--- config.mk ---
export PLATFORM = asap7
export DESIGN_NAME = jtag_uart_ctrl_sched
export DESIGN_NICKNAME = d
export VERILOG_FILES = /design/src/rtl/jtag_uart_pkg.sv /design/src/rtl/jtag_rr_arb2.sv /design/src/rtl/jtag_uart_ctrl_sched.sv
export SDC_FILE = /design/constraint.sdc
export NUM_CORES = 1
export LEC_CHECK = 0
export BUFFER_PORTS_ARGS = -buffer_cell BUFx2_ASAP7_75t_R
export CAP_MARGIN = 20
export CORE_MARGIN = 1
export CORE_UTILIZATION = 53
export CORNER = BC
export CTS_BUF_LIST = BUFx16f_ASAP7_75t_R
export DETAILED_ROUTE_END_ITERATION = 7
export PLACE_DENSITY_LB_ADDON = 0.08
export SYNTH_ARGS = -nofsm -noshare
export SYNTH_HDL_FRONTEND = slang
export SYNTH_SLANG_ARGS = --single-unit
export TNS_END_PERCENT = 10
--- constraint.sdc ---
# times in ps, capacitances in fF
create_clock -name clk -period 292 [get_ports clk]
set_clock_uncertainty 20 [all_clocks]
set_input_delay 29.2 -clock clk [delete_from_list [all_inputs] [get_ports clk]]
set_output_delay 29.2 -clock clk [all_outputs]
set_load 1 [all_outputs]
--- src/rtl/jtag_uart_pkg.sv ---
// Shared definitions for the vJTAGUart control-slave scheduler: register map,
// field positions and the scheduler state encoding.
package jtag_uart_pkg;

  localparam logic ADDR_DATA = 1'b0;
  localparam logic ADDR_CTRL = 1'b1;

  localparam int WSPACE_LSB = 16;
  localparam int RVALID_BIT = 15;

  typedef enum logic [2:0] {
    IDLE,
    RD_CTRL,
    CAP_CTRL,
    WRITE,
    RD_DATA,
    CAP_DATA
  } schedState_t;

endpackage

--- src/rtl/jtag_rr_arb2.sv ---
// Two-way round-robin arbiter; the pointer names the requester preferred when
// both are requesting and flips to the other side after each granted advance.
module jtag_rr_arb2 (
  input  logic       clk,
  input  logic       reset_n,
  input  logic [1:0] req,
  input  logic       advance,
  output logic       grant,
  output logic [1:0] gnt
);

  logic ptr;

  always_comb begin
    grant = (req == 2'b11) ? ptr : req[1];
    gnt   = 2'b00;
    if (req != 2'b00) gnt = grant ? 2'b10 : 2'b01;
  end

  always_ff @(posedge clk or negedge reset_n) begin
    if (!reset_n)                      ptr <= 1'b0;
    else if (advance && req != 2'b00)  ptr <= ~grant;
  end

endmodule

--- src/rtl/jtag_uart_ctrl_sched.sv ---
// Avalon master scheduling TX writes (credit gated, round-robin between two
// requesters) and periodic RX polls into the vJTAGUart control slave.
//
//   state    | meaning
//   IDLE     | choose next action: write, credit poll, rx poll or count down gap
//   RD_CTRL  | read strobe on the control register
//   CAP_CTRL | load write-space credits from readdata
//   WRITE    | write strobe with the granted byte, ready pulse to its owner
//   RD_DATA  | read strobe on the data register
//   CAP_DATA | capture rx byte if RVALID, reload poll gap
module jtag_uart_ctrl_sched
  import jtag_uart_pkg::*;
#(
  parameter int POLL_GAP = 16,
  parameter int CREDIT_W = 16
) (
  input  logic        clk,
  input  logic        reset_n,
  input  logic        tx0_valid,
  input  logic [7:0]  tx0_data,
  output logic        tx0_ready,
  input  logic        tx1_valid,
  input  logic [7:0]  tx1_data,
  output logic        tx1_ready,
  output logic        rx_valid,
  output logic [7:0]  rx_data,
  input  logic        rx_ready,
  output logic        avm_address,
  output logic        avm_read,
  output logic        avm_write,
  output logic [31:0] avm_writedata,
  input  logic [31:0] avm_readdata
);

  localparam logic [7:0] GAP_INIT = 8'(POLL_GAP);

  schedState_t         state;
  logic [7:0]          gap;
  logic [CREDIT_W-1:0] credits;
  logic                ctrlEmpty;
  logic                grant;
  logic [1:0]          gnt;
  logic                anyTx;
  logic                canWrite;
  logic [31:0]         wspace;
  logic [CREDIT_W-1:0] wspaceCredits;

  assign anyTx         = tx0_valid | tx1_valid;
  assign canWrite      = (state == IDLE) && anyTx && (credits != '0);
  assign wspace        = avm_readdata >> WSPACE_LSB;
  assign wspaceCredits = wspace[CREDIT_W-1:0];

  jtag_rr_arb2 u_arb (
    .clk     (clk),
    .reset_n (reset_n),
    .req     ({tx1_valid, tx0_valid}),
    .advance (canWrite),
    .grant   (grant),
    .gnt     (gnt)
  );

  always_ff @(posedge clk or negedge reset_n) begin
    if (!reset_n) begin
      state         <= IDLE;
      gap           <= GAP_INIT;
      credits       <= '0;
      ctrlEmpty     <= 1'b0;
      tx0_ready     <= 1'b0;
      tx1_ready     <= 1'b0;
      rx_valid      <= 1'b0;
      rx_data       <= 8'h00;
      avm_address   <= ADDR_DATA;
      avm_read      <= 1'b0;
      avm_write     <= 1'b0;
      avm_writedata <= 32'h0;
    end else begin
      tx0_ready     <= 1'b0;
      tx1_ready     <= 1'b0;
      avm_address   <= ADDR_DATA;
      avm_read      <= 1'b0;
      avm_write     <= 1'b0;
      avm_writedata <= 32'h0;
      if (rx_valid && rx_ready) rx_valid <= 1'b0;

      case (state)
        IDLE: begin
          if (canWrite) begin
            state         <= WRITE;
            avm_write     <= 1'b1;
            avm_writedata <= {24'h0, grant ? tx1_data : tx0_data};
            tx0_ready     <= gnt[0];
            tx1_ready     <= gnt[1];
            credits       <= credits - 1'b1;
          end else if (anyTx && (!ctrlEmpty || gap == 8'd0)) begin
            // an empty space report holds off the next credit poll until the gap expires
            state       <= RD_CTRL;
            avm_read    <= 1'b1;
            avm_address <= ADDR_CTRL;
          end else if (!rx_valid && gap == 8'd0) begin
            state    <= RD_DATA;
            avm_read <= 1'b1;
          end else if (gap != 8'd0) begin
            gap <= gap - 8'd1;
          end
        end
        RD_CTRL: state <= CAP_CTRL;
        CAP_CTRL: begin
          credits   <= wspaceCredits;
          ctrlEmpty <= (wspaceCredits == '0);
          if (wspaceCredits == '0) gap <= GAP_INIT;
          state     <= IDLE;
        end
        WRITE:   state <= IDLE;
        RD_DATA: state <= CAP_DATA;
        CAP_DATA: begin
          if (avm_readdata[RVALID_BIT]) begin
            rx_valid <= 1'b1;
            rx_data  <= avm_readdata[7:0];
          end
          gap   <= GAP_INIT;
          state <= IDLE;
        end
        default: state <= IDLE;
      endcase
    end
  end

endmodule
--- asap7_excerpts/config.mk ---
# From asap7/config.mk (excerpt)
# A value set with ?= is a default, which the design's own settings replace.
export DONT_USE_CELLS          = *x1p*_ASAP7* *xp*_ASAP7*
export DONT_USE_CELLS          += SDF* ICG*
export IO_PLACER_H             ?= M4
export IO_PLACER_V             ?= M5
export PLACE_DENSITY ?= 0.60
export MIN_ROUTING_LAYER       ?= M2
export MIN_CLK_ROUTING_LAYER   ?= M4
export MAX_ROUTING_LAYER       ?= M7
--- asap7_excerpts/tech.lef ---
# From asap7/lef/asap7_tech_1x_201209.lef (excerpt)
LAYER M1
  TYPE ROUTING ;
  DIRECTION VERTICAL ;
  PITCH 0.036 ;
  WIDTH 0.018 ;
END M1
LAYER M2
  TYPE ROUTING ;
  DIRECTION HORIZONTAL ;
  WIDTH 0.018 ;
  PITCH 0.045 0.036 ;
END M2
LAYER M3
  TYPE ROUTING ;
  DIRECTION VERTICAL ;
  PITCH 0.036 ;
  WIDTH 0.018 ;
END M3
LAYER M4
  TYPE ROUTING ;
  DIRECTION HORIZONTAL ;
  PITCH 0.048 ;
  WIDTH 0.024 ;
END M4
LAYER M5
  TYPE ROUTING ;
  DIRECTION VERTICAL ;
  PITCH 0.048 ;
  WIDTH 0.024 ;
END M5
LAYER M6
  TYPE ROUTING ;
  DIRECTION HORIZONTAL ;
  PITCH 0.064 ;
  WIDTH 0.032 ;
END M6
LAYER M7
  TYPE ROUTING ;
  DIRECTION VERTICAL ;
  PITCH 0.064 ;
  WIDTH 0.032 ;
  TYPE ROUTING ;
  DIRECTION VERTICAL ;
END M7
# From asap7/lef/asap7sc7p5t_28_R_1x_220121a.lef (excerpt)
SITE asap7sc7p5t
  CLASS CORE ;
  SIZE 0.054 BY 0.270 ;
END asap7sc7p5t
--- asap7_excerpts/setRC.tcl ---
# From asap7/setRC.tcl (excerpt)
# kohm/um and fF/um, for estimates until the routed wires are extracted.
set_layer_rc -layer M2 -resistance 4.62311E-02 -capacitance 1.84542E-01
set_layer_rc -layer M3 -resistance 3.63251E-02 -capacitance 1.53955E-01
set_layer_rc -layer M4 -resistance 2.03083E-02 -capacitance 1.89434E-01
set_layer_rc -layer M5 -resistance 1.93005E-02 -capacitance 1.71593E-01
set_layer_rc -layer M6 -resistance 1.18619E-02 -capacitance 1.76146E-01
set_layer_rc -layer M7 -resistance 1.25311E-02 -capacitance 1.47030E-01
set_wire_rc -signal -resistance 3.23151E-02 -capacitance 1.73323E-01
set_wire_rc -clock -resistance 5.13971E-02 -capacitance 1.44549E-01
--- asap7_excerpts/cells.lib ---
/* Parts of the Liberty data used for synthesis and timing (excerpt, values as in the source).
   Cells: for some kinds of gate, the type with the most instances after synthesis (run 1). Some
   cells of the worst setup path after layout (run 1) are included. Some of that path's arcs have
   their delay table, in full. All files have the units and conditions of the first. Other cells,
   attributes and tables are omitted. */
/* asap7/lib/NLDM/asap7sc7p5t_AO_RVT_FF_nldm_211120.lib.gz */
library (asap7sc7p5t_AO_RVT_FF_nldm_211120) {
  delay_model : table_lookup;
  capacitive_load_unit (1,ff);
  leakage_power_unit : "1pW";
  time_unit : "1ps";
  voltage_unit : "1V";
  nom_temperature : 0;
  nom_voltage : 0.77;
  operating_conditions (PVT_0P77V_0C) {
    process : 1;
    temperature : 0;
    voltage : 0.77;
  }
  cell (AO21x1_ASAP7_75t_R) {
    area : 0.08748;
    leakage_power () {
      value : 82.0151;
    }
    pin (Y) {
      direction : output;
      function : "(A1 * A2) + (B)";
    }
    pin (A1) {
      direction : input;
      capacitance : 0.620008;
    }
    pin (A2) {
      direction : input;
      capacitance : 0.634173;
    }
    pin (B) {
      direction : input;
      capacitance : 0.634463;
    }
  }
}
/* asap7/lib/NLDM/asap7sc7p5t_INVBUF_RVT_FF_nldm_220122.lib.gz */
library (asap7sc7p5t_INVBUF_RVT_FF_nldm_211120) {
  lu_table_template (delay_template_7x7_x1) {
    variable_1 : input_net_transition;
    variable_2 : total_output_net_capacitance;
  }
  cell (BUFx2_ASAP7_75t_R) {
    area : 0.0729;
    leakage_power () {
      value : 86.9786;
    }
    pin (Y) {
      direction : output;
      function : "A";
    }
    pin (A) {
      direction : input;
      capacitance : 0.577042;
    }
  }
  cell (BUFx3_ASAP7_75t_R) {
    area : 0.08748;
    pin (Y) {
      direction : output;
      function : "A";
      timing () {
        related_pin : "A";
        timing_sense : positive_unate;
        timing_type : combinational;
        cell_rise (delay_template_7x7_x1) {
          index_1 ("5, 10, 20, 40, 80, 160, 320");
          index_2 ("1.44, 2.88, 5.76, 11.52, 23.04, 46.08, 92.16");
          values ( \
            "11.5991, 13.2707, 16.1685, 21.4832, 31.7658, 52.1587, 92.8633", \
            "13.1278, 14.7776, 17.6644, 22.9715, 33.2555, 53.6453, 94.3518", \
            "15.8255, 17.495, 20.3944, 25.6585, 35.9459, 56.3511, 97.0527", \
            "19.397, 21.1285, 24.0605, 29.4169, 39.6587, 60.0748, 100.767", \
            "24.01, 25.8579, 28.8689, 34.2457, 44.549, 64.9698, 105.804", \
            "29.7434, 31.8028, 35.0564, 40.4207, 50.6544, 71.1613, 111.883", \
            "36.184, 38.5544, 42.1955, 48.0169, 58.3653, 78.6883, 119.356" \
          );
        }
      }
    }
    pin (A) {
      direction : input;
      capacitance : 0.693513;
    }
  }
  cell (INVx1_ASAP7_75t_R) {
    area : 0.04374;
    leakage_power () {
      value : 32.6162;
    }
    pin (Y) {
      direction : output;
      function : "!A";
    }
    pin (A) {
      direction : input;
      capacitance : 0.683716;
    }
  }
}
/* asap7/lib/NLDM/asap7sc7p5t_SIMPLE_RVT_FF_nldm_211120.lib.gz */
library (asap7sc7p5t_SIMPLE_RVT_FF_nldm_250407) {
  lu_table_template (delay_template_7x7) {
    variable_1 : input_net_transition;
    variable_2 : total_output_net_capacitance;
  }
  cell (AND2x2_ASAP7_75t_R) {
    area : 0.08748;
    cell_leakage_power : 91.3895;
    leakage_power () {
      value : 91.3895;
    }
    pin (Y) {
      direction : output;
      function : "(A * B)";
    }
    pin (A) {
      direction : input;
      capacitance : 0.565527;
    }
    pin (B) {
      direction : input;
      capacitance : 0.577011;
    }
  }
  cell (AND4x1_ASAP7_75t_R) {
    area : 0.10206;
    pin (Y) {
      direction : output;
      function : "(A * B * C * D)";
      timing () {
        related_pin : "B";
        timing_sense : positive_unate;
        timing_type : combinational;
        cell_rise (delay_template_7x7) {
          index_1 ("5, 10, 20, 40, 80, 160, 320");
          index_2 ("0.72, 1.44, 2.88, 5.76, 11.52, 23.04, 46.08");
          values ( \
            "20.3351, 23.2283, 28.0631, 36.4554, 51.9949, 82.307, 142.704", \
            "21.2481, 24.134, 28.9659, 37.358, 52.9047, 83.2212, 143.623", \
            "23.2168, 26.0965, 30.9288, 39.3194, 54.8652, 85.2012, 145.603", \
            "26.3191, 29.2817, 34.2178, 42.7747, 58.3775, 88.7442, 149.107", \
            "30.9595, 33.9873, 38.9708, 47.5331, 63.3393, 93.8658, 154.26", \
            "37.8233, 40.9792, 46.0885, 54.7429, 70.5113, 101.122, 161.884", \
            "48.0208, 51.5069, 56.9477, 65.8693, 81.8156, 112.438, 173.087" \
          );
        }
      }
    }
    pin (A) {
      direction : input;
      capacitance : 0.65759;
    }
    pin (B) {
      direction : input;
      capacitance : 0.613859;
    }
    pin (C) {
      direction : input;
      capacitance : 0.612111;
    }
    pin (D) {
      direction : input;
      capacitance : 0.630056;
    }
  }
}
/* asap7/lib/NLDM/asap7sc7p5t_SEQ_RVT_FF_nldm_220123.lib */
library (asap7sc7p5t_SEQ_RVT_FF_nldm_220123) {
  cell (DFFASRHQNx1_ASAP7_75t_R) {
    area : 0.37908;
    leakage_power () {
      value : 190.671;
    }
    pin (QN) {
      direction : output;
      function : "IQN";
    }
    pin (CLK) {
      direction : input;
      capacitance : 0.503152;
    }
    pin (D) {
      direction : input;
      capacitance : 0.623429;
    }
    pin (RESETN) {
      direction : input;
      capacitance : 0.802909;
    }
    pin (SETN) {
      direction : input;
      capacitance : 1.16446;
    }
    ff (IQN,IQNN) {
      clear : "!SETN";
      clocked_on : "CLK";
      next_state : "!D";
      preset : "!RESETN";
    }
  }
}
---- After elaboration in Yosys (flattened, before gate mapping) ----
Index checks and enable logic that the tools add are counted.
word-level totals
  output and inout port bits .............. 46
  register bits ........................... 75
cells by class
  muxes and demuxes ....................... 34
  add/sub/neg operators ................... 2
  eq/ne operators ......................... 12
  bitwise operators ....................... 2
  reductions and logical operators ........ 20
operators with widths
  kind                                                   count
  two-way mux 8 bit                                      8
  one-hot mux 16 bit (2 select lines)                    1
  one-hot mux 8 bit (3 select lines)                     1
  two-way mux 1 bit                                      17
  logical NOT 16 bit                                     1
  two-way mux 16 bit                                     1
  nonzero test 16 bit                                    1
  subtractor 16 x 1 -> 16 bit, second input constant     1
  two-way mux 3 bit                                      3
  one-hot mux 3 bit (3 select lines)                     1
  logical NOT 8 bit                                      1
  inequality test 2 bit, second input constant           4
  nonzero test 8 bit                                     1
  subtractor 8 x 1 -> 8 bit, second input constant       1
  == test 3 bit, second input constant                   2
  logical AND 1 bit                                      6
  AND reduction 6 bit                                    1
  two-way mux 2 bit                                      2
  inequality test 2 x 1 -> 1 bit, second input constant  2
  inequality test 4 x 1 -> 1 bit, second input constant  1
  AND reduction 2 bit                                    2
  nonzero test 2 bit                                     2
  == test 3 x 1 -> 1 bit, second input constant          1
  == test 3 x 2 -> 1 bit, second input constant          1
  other kinds (7)                                        8

---- Depth between registers and ports, before layout ----
Gate-level depths: netlist (run 1).
  depth in word-level cells ............... 6
  gate-level depth with buffers ........... 9
  gate-level depth less buffers ........... 7

---- Cells and area by module ----
Synthesis (run 1) repeated with hierarchy kept, for this count alone.
unflattened totals
  cell total of the unflattened synthesis .. 317
  area, all modules ....................... 44.192 µm²
modules (own cells, without submodules)
  module                sequential area each (µm²)  area an instance (µm²)  times used  cells an instance
  jtag_uart_ctrl_sched  18.954                      43.142                  1           308
  jtag_rr_arb2          0.379                       1.050                   1           9

---- Worst setup path after synthesis (run 1) ----
Ideal clock, no wire load.
  path kind ............................... reg2reg
  start point ............................. register credits[0]
  end point ............................... register credits[9]
  slack ................................... 42.8 ps
  buffers on the path ..................... 1
  data arrival time ....................... 214.5 ps
  cell stages (with the launch flop) ...... 9
  cells stage by stage .................... DFFASRHQNx1 -> AND5x2 -> AND4x1 -> AO21x1 -> INVx2 -> BUFx3 -> AND4x2 -> XNOR2x1 -> AO21x1
between the ends
  word-level cells in the longest chain between the ends .. 4
  elaborated cells on any way between the ends .. 7
ends and longest elaborated chain
  what                                                                 RTL line                     source
  from (decl)                                                          jtag_uart_ctrl_sched.sv:39   logic [CREDIT_W-1:0] credits;
  from (signal assigned)                                               jtag_uart_ctrl_sched.sv:93   credits <= credits - 1'b1;
  from (signal assigned)                                               jtag_uart_ctrl_sched.sv:108  credits <= wspaceCredits;
  branches (longest 4 deep; another with subtractor 16 x 1 -> 16 bit)  -
Several ways; the timed one is not identified. The select of a mux whose other input is x is not followed.
A chain may end at the register's enable or synchronous reset.

---- Worst setup path after layout (run 1) ----
  start point ............................. register credits[2]
  end point ............................... register gap[3]
between the ends
  word-level cells in the longest chain between the ends .. 4
ends and longest elaborated chain
  what                                    RTL line                     source
  nonzero test 16 bit                     jtag_uart_ctrl_sched.sv:49   assign canWrite = (state == IDLE) && anyTx && (credits != '0);
  logical AND 1 bit                       jtag_uart_ctrl_sched.sv:49
  inequality test 2 bit (no source line)  -
  AND reduction 6 bit (no source line)    -
  to (signal assigned)                    jtag_uart_ctrl_sched.sv:103  gap <= gap - 8'd1;
  to (decl)                               jtag_uart_ctrl_sched.sv:38   logic [7:0] gap;
No other way between the ends.

---- The excerpt's cells in the synthesized netlist (run 1) ----
cells by type
  cell type                      count  total area (µm²)
  DFFASRHQNx1                    51     19.333
  INVx1                          37     1.618
  AND2x2                         33     2.887
  BUFx2                          31     2.260
  AO21x1                         20     1.750
  AND4x1                         8      0.816
  BUFx3                          2      0.175
  types not in the excerpt (25)  115    12.714
  total                          297    41.553

---- Cell delays on the worst setup path of the routed design (run 1) ----
With extracted wires. A load is pins plus wire; the timer also models wire resistance, so a delay can differ from the table's value at that load.
launch
  path kind ............................... reg2reg
  clock arrival at the launching flip-flop .. 31.7 ps
arc by arc
  cell type    timing arc  edge in and out  input wire delay (ps)  input transition (ps)  output load (fF)  cell delay (ps)
  DFFASRHQNx1  CLK -> QN   rise -> rise     0.0                    9.5                    4.86              54.0
  AND5x2       B -> Y      rise -> rise     0.7                    40.6                   4.64              37.1
  AND4x1       B -> Y      rise -> rise     0.7                    22.4                   2.46              29.8
  AO21x1       A2 -> Y     rise -> rise     0.3                    21.6                   2.15              20.4
  INVx2        A -> Y      rise -> fall     0.2                    16.5                   11.95             18.8
  AOI211x1     C -> Y      fall -> rise     1.1                    35.2                   0.75              15.0
  BUFx3        A -> Y      rise -> rise     0.1                    19.6                   14.27             26.5
  AND3x1       B -> Y      rise -> rise     3.1                    35.1                   0.80              21.9
  OR3x1        C -> Y      rise -> rise     0.1                    10.0                   0.71              12.3
end of the path
  data arrival time ....................... 273.7 ps
  data required time ...................... 289.9 ps
  slack ................................... 16.2 ps

==> impl_metrics.toml, run 1 <==
[status]
outcome = "finished, final reports clean"

[setup_path]
worstRegToRegCells = 8
worstSetupPathDepth = 8
path_class = "reg2reg"
max_stage_delay_ps = 54
critPathLaunch = "credits[2]$_DFFE_PN0P_"
cp_slowest_cell = "DFFASRHQNx1"
worstPathCellList = "AND5x2 -> AND4x1 -> AO21x1 -> INVx2 -> AOI211x1 -> BUFx3 -> AND3x1 -> OR3x1"
setup.worst_path.start_class = "register"
worst-path-buf-inv = 2
crit_path_end_kind = "register"
worstPathMaxFanout = 14
crit_required_ps = 290
crit_arrival_ps = 274
worstReg2RegStart = "credits[2]$_DFFE_PN0P_"
path_delay_family = "simple AND/OR/NAND/NOR gates"

[sta]
tns_ps = 0
finalSetupViolCount = 0
layout_setup_ws_ps = 16.2
holdWs_ps = 1.12
worst_pin_slew_ps = 135
rsz0062_at_grt = "false"
finalHoldViolations = 0
maxSlewViolCount = 0
fmaxAchievable_mhz = 3630
fin_crit_ps = 276
timing.slew.headroom_pct = 57.8
finalCritPeriodShare_pct = 94.5

[layout]
area_growth_syn_to_layout_pct = 27.1
final_common_cell = "BUFx2"
num_antenna_cells = 0
drive_above_1_share_pct = 37.1
mostFrequentLayoutCells = "89 x BUFx2, 51 x DFFASRHQNx1, 51 x TIEHIx1, 38 x INVx1, 33 x AND2x2"
final_net_count = 491
final_cells = 503
final_cell_area_um2 = 52.8
finalCoreUtilization_pct = 69.4

[drt]
wl_per_cell_um = 1.55
m2_length_um = 264
drt_iter0_drc = 76
avgViaCountPerCell = 6.11
routed-wl-m4_um = 75
totalWireLength_um = 778
via_count = 3072
drt_first_pass_iters = 3
antenna_left = 0
wl_m3_um = 378
remaining_drc_errors = 0

[global_routing]
grt_pass1_wl_um = 1290
grt_overflow = 0
top_usage_layer = "M2"
first_global_vias = 2902
groute.usage.overall_pct = 8.28
use_m3_pct = 16.6
grtUsagem4_pct = 2.81
grt_max_degree = 39
use_m2_pct = 17.1

[place]
gp_congestion = 0.500
portBuffers = 67
place_ws_ps = 20.5
dp.cells = 473
dp_hpwl_um = 588
dpl_cell_area_um2 = 49.4

[cts]
clock-sinks = 51
cts_hold_buf = 22
cts_root_buf = "BUFx16f"
cts_setup_buffers = 0
cts_buffers = 5
clkLatencyLatePin_ps = 32
clk_path_buf_depth = 2
cts.clk_slew.worst_paths_ps = 10
tritoncts = "built"
h-tree-depth = 2
postCtsResizedCells = 0

[yosys]
ys_types = 32
avgSynthCellArea_um2 = 0.140
yosysSeqAreaShare_pct = 46.5
synthTopCellsByArea = "DFFASRHQNx1 47%, AND2x2 6.9%, BUFx2 5.4%"
yosysTopAreaCell = "DFFASRHQNx1"
synth_cells = 297
synth-seq-cells = 51
yosysWarnings = 1
synth_top_area_share_pct = 46.5
synth_area_um2 = 41.6

[worst_hold_path]
hold_class = "in2reg"
min_delay_path_depth = 3
min_from = "tx0_data[4]"

[power]
power_density_mw_per_mm2 = 27200
p_total_mw = 1.43
p_leak_nw = 25.2
ir_drop_uv = 6840

[job]
maxCapViolations = 0

[die]
core-area_um2 = 76.0
die_h_um = 10.9
ios = 99
die_w_um = 10.9
fp-row-count = 32
initial_utilization_pct = 54.6
die_area_um2 = 118
==> worst register-to-register path, stage delays in order (launching register included) <==
cell and delay [ps]:
DFFASRHQNx1 54, AND5x2 38, AND4x1 30, AO21x1 21, INVx2 19, AOI211x1 16
BUFx3 27, AND3x1 25, OR3x1 12
==> kinds of logic (layout without fill, tap and decap cells) <==
logic type	Yosys count	count (layout)	synth area share (%)
AOI/OAI and AO/OA	74	74	20.3
xor gates and xnor gates	4	4	1.58
buffers and inverters	73	142	10.6
DFF	51	51	46.5
other	2	75	0.211
and+or+nand+nor	93	93	20.8
==> cells in the mapped netlist <==
master and count:
DFFASRHQNx1 51, INVx1 37, AND2x2 33, BUFx2 31
AO21x1 20, NAND2x1 16, AND3x1 14, OA21x2 12
OAI21x1 11, AND4x1 8, AOI21x1 8, OR3x1 8
AO221x1 5, AOI211x1 5, NOR2x1 5, OA211x2 5
AO32x1 4, OR4x1 4, OA22x2 3, XNOR2x2 3
BUFx3 2, BUFx6f 2, AND4x2 1, AND5x2 1
AOI22x1 1, INVx2 1, NOR3x1 1, OR2x2 1
OR5x1 1, TIEHIx1 1, TIELOx1 1, XNOR2x1 1
==> path summary, 6_finish.rpt <==
| check | to | slack (ps) |
|---|---|---|
| min in group asynchronous | credits[8]$_DFFE_PN0P_ | 5 |
| setup / recovery | gap[3]$_DFFE_PN0P_ | 16 |
| hold reg to reg | gap[7]$_DFFE_PN0P_ | 19 |
| setup reg to reg | gap[3]$_DFFE_PN0P_ | 16 |
| hold / removal | avm_writedata[4]$_DFF_PN0_ | 1 |
| max in group asynchronous | avm_writedata[0]$_DFF_PN0_ | 171 |
==> per-layer routing <==
metal,share of wire (%),vias up
M3,49,205
M5,7.6,0
M4,9.6,64
M2,34,1622
M7,0,-
M6,0,0
M1,-,1181
==> final cells by class <==
cell class / instances / area, um^2
clock buffers: 5 / 1.60
clock inverters: 3 / 0.204
fillers: 448 / 23.3
inverters: 38 / 1.68
multi-input cells: 171 / 17.7
flip-flops and latches: 51 / 19.3
well taps: 64 / 1.87
tie cells: 75 / 3.28
repair buffers: 96 / 7.10
==> where the power goes <==
group          internal (mW)  switching (mW)
Clock                  0.161           0.103
Combinational          0.336           0.323
Sequential             0.407           0.105
Total                  0.904           0.530
==> flip-flops by register name, indices dropped and copies added (netlist names) <==
register       cells
rx_valid           1
gap                8
state              3
avm_write          1
avm_address        1
u_arb.ptr          1
avm_read           1
avm_writedata      8
tx0_ready          1
ctrlEmpty          1
rx_data            8
credits           16
tx1_ready          1
Power figures use the tool's default switching activity.
==> inputs of run 2 (changes only) <==
--- a/config.mk
+++ b/config.mk
@@ -5,14 +5,16 @@
 export SDC_FILE = /design/constraint.sdc
 export NUM_CORES = 1
 export LEC_CHECK = 0
+export ABC_AREA = 1
 export BUFFER_PORTS_ARGS = -buffer_cell BUFx2_ASAP7_75t_R
 export CAP_MARGIN = 20
 export CORE_MARGIN = 1
-export CORE_UTILIZATION = 53
+export CORE_UTILIZATION = 55
 export CORNER = BC
 export CTS_BUF_LIST = BUFx16f_ASAP7_75t_R
 export DETAILED_ROUTE_END_ITERATION = 7
 export PLACE_DENSITY_LB_ADDON = 0.08
+export SKIP_CTS_REPAIR_TIMING = 1
 export SYNTH_ARGS = -nofsm -noshare
 export SYNTH_HDL_FRONTEND = slang
 export SYNTH_SLANG_ARGS = --single-unit
==> run 2 against run 1 <==
  * The flow now finishes with violations (negative hold slack)
  * Routed wire length up 15%
  * Combinational power rose by 53%
  * Critical path depth grew 1
  * Non-clock buffer count is 13 higher
  * Final cell count is 22% higher
  * Synthesized cell count grew 31%
  * Critical path type unchanged
  * Largest cell class is now multi-input combinational cells
==> impl_metrics.toml, run 2 <==
[die]
die_area_um2 = 131
ios = 99
fp-row-count = 34
die_w_um = 11.5
core-area_um2 = 86.3
initial_utilization_pct = 56.9
die_h_um = 11.5

[yosys]
yosysWarnings = 1
synthTopCellsByArea = "DFFASRHQNx1 39%, NAND2x1 12%, NOR2x1 6.6%"
synth_cells = 390
synth-seq-cells = 51
synth_top_area_share_pct = 39.4
yosysMostFrequentCell = "NAND2x1"
avgSynthCellArea_um2 = 0.126
synthFlopType = "DFFASRHQNx1"
ys_types = 25
yosysSeqAreaShare_pct = 39.4
synthSimpleGateAreaFrac_pct = 30.4
yosysTopAreaCell = "DFFASRHQNx1"
synth_xor_area_share_pct = 1.96
async_flop_share_pct = 100
synth-compound-area-share_pct = 17.4
synth_area_um2 = 49.1
synth_comb_area_leader = "simple AND/OR/NAND/NOR gates"
synthTopCellsByCount = "69 x NAND2x1, 65 x INVx1, 51 x DFFASRHQNx1"
synthAdderAreaFrac_pct = 0

[layout]
area_growth_syn_to_layout_pct = 26.1
mostFrequentLayoutCells = "102 x BUFx2, 69 x NAND2x1, 65 x INVx1, 51 x DFFASRHQNx1, 51 x TIEHIx1"
regMostFlops = "credits"
largest_register_ffs = 16
final_common_cell = "BUFx2"
drive_above_1_share_pct = 26.6
final_net_count = 600
num_antenna_cells = 0
final_cells = 616

[global_routing]
groute.usage.overall_pct = 8.20
grt_pass1_wl_um = 1440
first_global_vias = 3226
grt_overflow = 0
grt_max_degree = 37

[power]
clockPowerShare_pct = 14.9
comb_power_share_pct = 56.7
ir_drop_uv = 9430
power_density_mw_per_mm2 = 28800
p_leak_nw = 30.9
seqPwrFrac_pct = 28.4
p_int_uw = 987
switchingPower_uw = 799
switching_share_pct = 44.7

[sta]
rsz0062_at_grt = "false"
tns_ps = 0
layout_setup_ws_ps = 14.2
worst_pin_slew_ps = 123
fmaxAchievable_mhz = 3600
finalSetupViolCount = 0
maxSlewViolCount = 0
finalCritPeriodShare_pct = 95.1
finalHoldViolations = 2
timing.slew.headroom_pct = 61.4
fin_crit_ps = 278
holdWs_ps = -1.92

[drt]
drt_iter0_drc = 59
remaining_drc_errors = 0
wl_per_cell_um = 1.45
avgViaCountPerCell = 5.81
totalWireLength_um = 891
via_count = 3581
drt_first_pass_iters = 3
antenna_left = 0

[cts]
clk_path_buf_depth = 2
tritoncts = "built"
cts_root_buf = "BUFx16f"
clock-sinks = 51
clkLatencyLatePin_ps = 33
cts_buffers = 5
cts.clk_slew.worst_paths_ps = 11
h-tree-depth = 2

[setup_path]
worstPathCellList = "NAND2x2 -> NOR2x2 -> AND2x2 -> AOI21x1 -> BUFx6f -> NAND2x1 -> INVx1 -> AO21x1 -> BUFx2"
path_delay_family = "simple AND/OR/NAND/NOR gates"
path_class = "reg2reg"
worstSetupPathDepth = 9
crit_arrival_ps = 276
max_stage_delay_ps = 57
cp_slowest_cell = "DFFASRHQNx1"
worstRegToRegCells = 9
setup.worst_path.start_class = "register"
crit_path_end_kind = "register"
worstPathMaxFanout = 21
crit_required_ps = 290
worst-path-buf-inv = 3

[job]
maxCapViolations = 0

[status]
violations = "negative hold slack"
outcome = "finished with violations"

[place]
dp.cells = 573
gp_congestion = 0.540
place_ws_ps = 34.3
dp_hpwl_um = 681
portBuffers = 67

[worst_hold_path]
hold_class = "in2async"
## run 2: cell types whose count changed after synthesis, moves of 6 or more
cell     delta
NAND3x1    +16
NOR2x1     +32
OAI21x1    +13
AO21x1      +6
AND2x2     -24
NAND2x1    +53
XOR2x2      +6
OR3x1       -8
INVx1      +28
## run 2: final cells by class
type                    instances  area, um^2
fillers                       486        24.3
clock buffers                   5        1.60
repair buffers                109        8.16
well taps                      68        1.98
tie cells                      75        3.28
inverters                      66        2.92
multi-input cells             239        24.4
flip-flops and latches         51        19.3
clock inverters                 3       0.233
## run 2: path summary, 6_finish.rpt
check / from / endpoint / slack (ps)
max in group asynchronous: reset_n / avm_writedata[1]$_DFF_PN0_ / 185
setup / recovery: credits[0]$_DFFE_PN0P_ / avm_writedata[7]$_DFF_PN0_ / 14
setup reg to reg: credits[0]$_DFFE_PN0P_ / avm_writedata[7]$_DFF_PN0_ / 14
min in group clk: avm_readdata[6] / rx_data[6]$_DFFE_PN0P_ / 2
hold / removal: reset_n / gap[3]$_DFFE_PN0P_ / -2
hold reg to reg: u_arb.ptr$_DFFE_PN0P_ / u_arb.ptr$_DFFE_PN0P_ / 17
## run 2: cell families after synthesis
| family | Yosys count |
|---|---|
| AOI/OAI and AO/OA | 79 |
| xor gates and xnor gates | 6 |
| buffers and inverters | 98 |
| DFF | 51 |
| other | 2 |
| and+or+nand+nor | 154 |
## run 2: power groups by stage
stage               logic (mW)  clock network [mW]  registers (mW)
finish                    1.01               0.266           0.508
global route              1.07               0.277           0.515
detailed placement       0.993                   0           0.512
global placement         0.983                   0           0.510
CTS                      0.995               0.269           0.508
floorplan                0.850                   0           0.502
## run 2: per-stage QoR
| step | hold WS (ps) | power [mW] | util, % | area [um^2] |
|---|---|---|---|---|
| 2_1_floorplan | -16.6 | 1.35 | - | 52.3 |
| 4_1_cts | -10.8 | 1.77 | 68.9 | 59.4 |
| 6_report | -1.92 | 1.79 | 71.8 | 62.0 |
| 3_3_place_gp | 17.5 | 1.49 | 66.7 | 57.6 |
| 3_5_place_dp | 17.5 | 1.50 | 66.7 | 57.6 |
| 5_1_grt | 0.411 | 1.86 | 71.8 | 62.0 |
## run 2: per-layer routing
metal | wire length, um | part of all wire [%] | track usage, %
M2 | 337 | 38 | 19.8
M6 | 0 | 0 | 0
M3 | 420 | 47 | 15.2
M7 | 0 | 0 | 0
M5 | 43 | 4.8 | 2.92
M4 | 89 | 10 | 2.52
==> inputs of run 3 (changes only) <==
==> constraint.sdc (replaced) <==
# times in ps, capacitances in fF
create_clock -name clk -period 275 [get_ports clk]
set_clock_uncertainty 20 [all_clocks]
set_input_delay 27.5 -clock clk [delete_from_list [all_inputs] [get_ports clk]]
set_output_delay 27.5 -clock clk [all_outputs]
set_load 1 [all_outputs]
==> run 3 against run 2 <==
  * Total power rose by 7.4%
  * Final area grew 1.3%
  * Combinational power grew 9%
  * Critical path depth unchanged
  * Routed wire length grew 4.3%
  * Final cell count increased by 1.6%
  * The flow still finishes with violations (negative hold slack)
  * Clock power increased by 5%
  * Core utilization up 0.91 points
==> impl_metrics.toml, run 3 (same netlist as run 2, synthesis figures left out) <==
[layout]
mostFrequentLayoutCells = "109 x BUFx2, 69 x NAND2x1, 65 x INVx1, 51 x DFFASRHQNx1, 51 x TIEHIx1"
regMostFlops = "credits"
seqCellArea_um2 = 19.3
finalCoreUtilization_pct = 72.7
num_antenna_cells = 0
multi_input_area_um2 = 24.4
final_net_count = 611
final_common_cell = "BUFx2"
fill_cells = 478
largest_register_ffs = 16
area_growth_syn_to_layout_pct = 27.7
drive_above_1_share_pct = 28.0

[sta]
worst_pin_slew_ps = 140
rsz0062_at_grt = "false"
fmaxAchievable_mhz = 3770
finalSetupViolCount = 0
finalCritPeriodShare_pct = 96.4
tns_ps = 0
finalHoldViolations = 1
timing.slew.headroom_pct = 56.4
fin_crit_ps = 265
holdWs_ps = -0.0274
layout_setup_ws_ps = 9.81
maxSlewViolCount = 0

[status]
outcome = "finished with violations"
violations = "negative hold slack"

[place]
dp_hpwl_um = 697
gp_congestion = 0.535
portBuffers = 67
place_ws_ps = 19.9

[die]
core-area_um2 = 86.3
fp-row-count = 34
die_w_um = 11.5
ios = 99
initial_utilization_pct = 56.9
die_area_um2 = 131
die_h_um = 11.5

[setup_path]
path_class = "reg2reg"
worstPathMaxFanout = 16
setup.worst_path.start_class = "register"
crit_required_ps = 275
crit_arrival_ps = 265
crit_path_end_kind = "register"

[cts]
clkLatencyLatePin_ps = 33
cts.clk_slew.worst_paths_ps = 12
cts_root_buf = "BUFx16f"
cts_buffers = 5
clk_path_buf_depth = 2
tritoncts = "built"
clock-sinks = 51
h-tree-depth = 2

[global_routing]
groute.usage.overall_pct = 8.27
grt_pass1_wl_um = 1470
use_m2_pct = 20.0
grt_max_degree = 40
grtUsagem4_pct = 2.25
use_m3_pct = 15.8
first_global_vias = 3314
top_usage_layer = "M2"
grt_overflow = 0

[power]
switchingPower_uw = 857
clockPowerShare_pct = 14.6
comb_power_share_pct = 57.3
ir_drop_uv = 8780
p_leak_nw = 31.5
switching_share_pct = 44.6
power_density_mw_per_mm2 = 30600
seqPwrFrac_pct = 28.1
p_int_mw = 1.06

[drt]
wl_per_cell_um = 1.48
totalWireLength_um = 929
drt_first_pass_iters = 2
remaining_drc_errors = 0
via_count = 3628
m2_length_um = 356
wl_m3_um = 448
avgViaCountPerCell = 5.80
antenna_left = 0
routed-wl-m4_um = 80
drt_iter0_drc = 78

[worst_hold_path]
hold_class = "in2reg"

[job]
maxCapViolations = 0
## run 3: routing by layer
metal / share of wire, % / vias up
M2: 38 / 1933
M4: 8.6 / 49
M1: - / 1454
M5: 4.7 / 0
M7: 0 / -
M3: 48 / 192
M6: 0 / 0
## run 3: power by group through the flow
stage                     registers (mW)  clock network, mW  logic, mW
final                              0.540              0.279       1.10
after detailed placement           0.544                  0       1.07
after floorplan                    0.533                  0      0.903
after global placement             0.542                  0       1.06
after global routing               0.547              0.287       1.15
after CTS                          0.541              0.281       1.08
## run 3: layout make-up
type,count,share of cell area (%)
clock inverters,2,0.256
tie cells,75,5.23
inverters,66,4.65
flip-flops and latches,51,30.8
clock buffers,5,2.56
multi-input cells,239,38.9
well taps,68,3.16
repair buffers,120,14.4
## run 3: final timing paths
path | start | end | slack [ps] | cells past startpoint
max | credits[10]$_DFFE_PN0P_ | avm_writedata[1]$_DFF_PN0_ | 10 | 9
min | avm_readdata[6] | rx_data[6]$_DFFE_PN0P_ | -0.03 | 3
max reg2reg | credits[10]$_DFFE_PN0P_ | avm_writedata[1]$_DFF_PN0_ | 10 | 9
min reg2reg | u_arb.ptr$_DFFE_PN0P_ | u_arb.ptr$_DFFE_PN0P_ | 18 | 1
max in group asynchronous | reset_n | credits[13]$_DFFE_PN0P_ | 171 | 3
min in group asynchronous | reset_n | gap[1]$_DFFE_PN0P_ | 2 | 2
## run 3: critical path, stage by stage, from the launching register on
cell,delay [ps]
DFFASRHQNx1,54
NAND2x1,26
NOR2x1,15
AND2x2,17
AOI21x1,23
BUFx6f,24
NAND2x1,8
INVx1,23
AO21x1,20
BUFx2,13
## run 3: per-stage QoR
stage,instance area (um^2),total power [mW],std cells,hold WS (ps)
after floorplan,52.3,1.44,463,-18.3
after global placement,57.9,1.60,577,17.7
after detailed placement,57.9,1.62,577,18.1
after CTS,59.7,1.90,584,-12.0
after global routing,62.7,1.99,626,-0.166
final,62.7,1.92,626,-0.0274
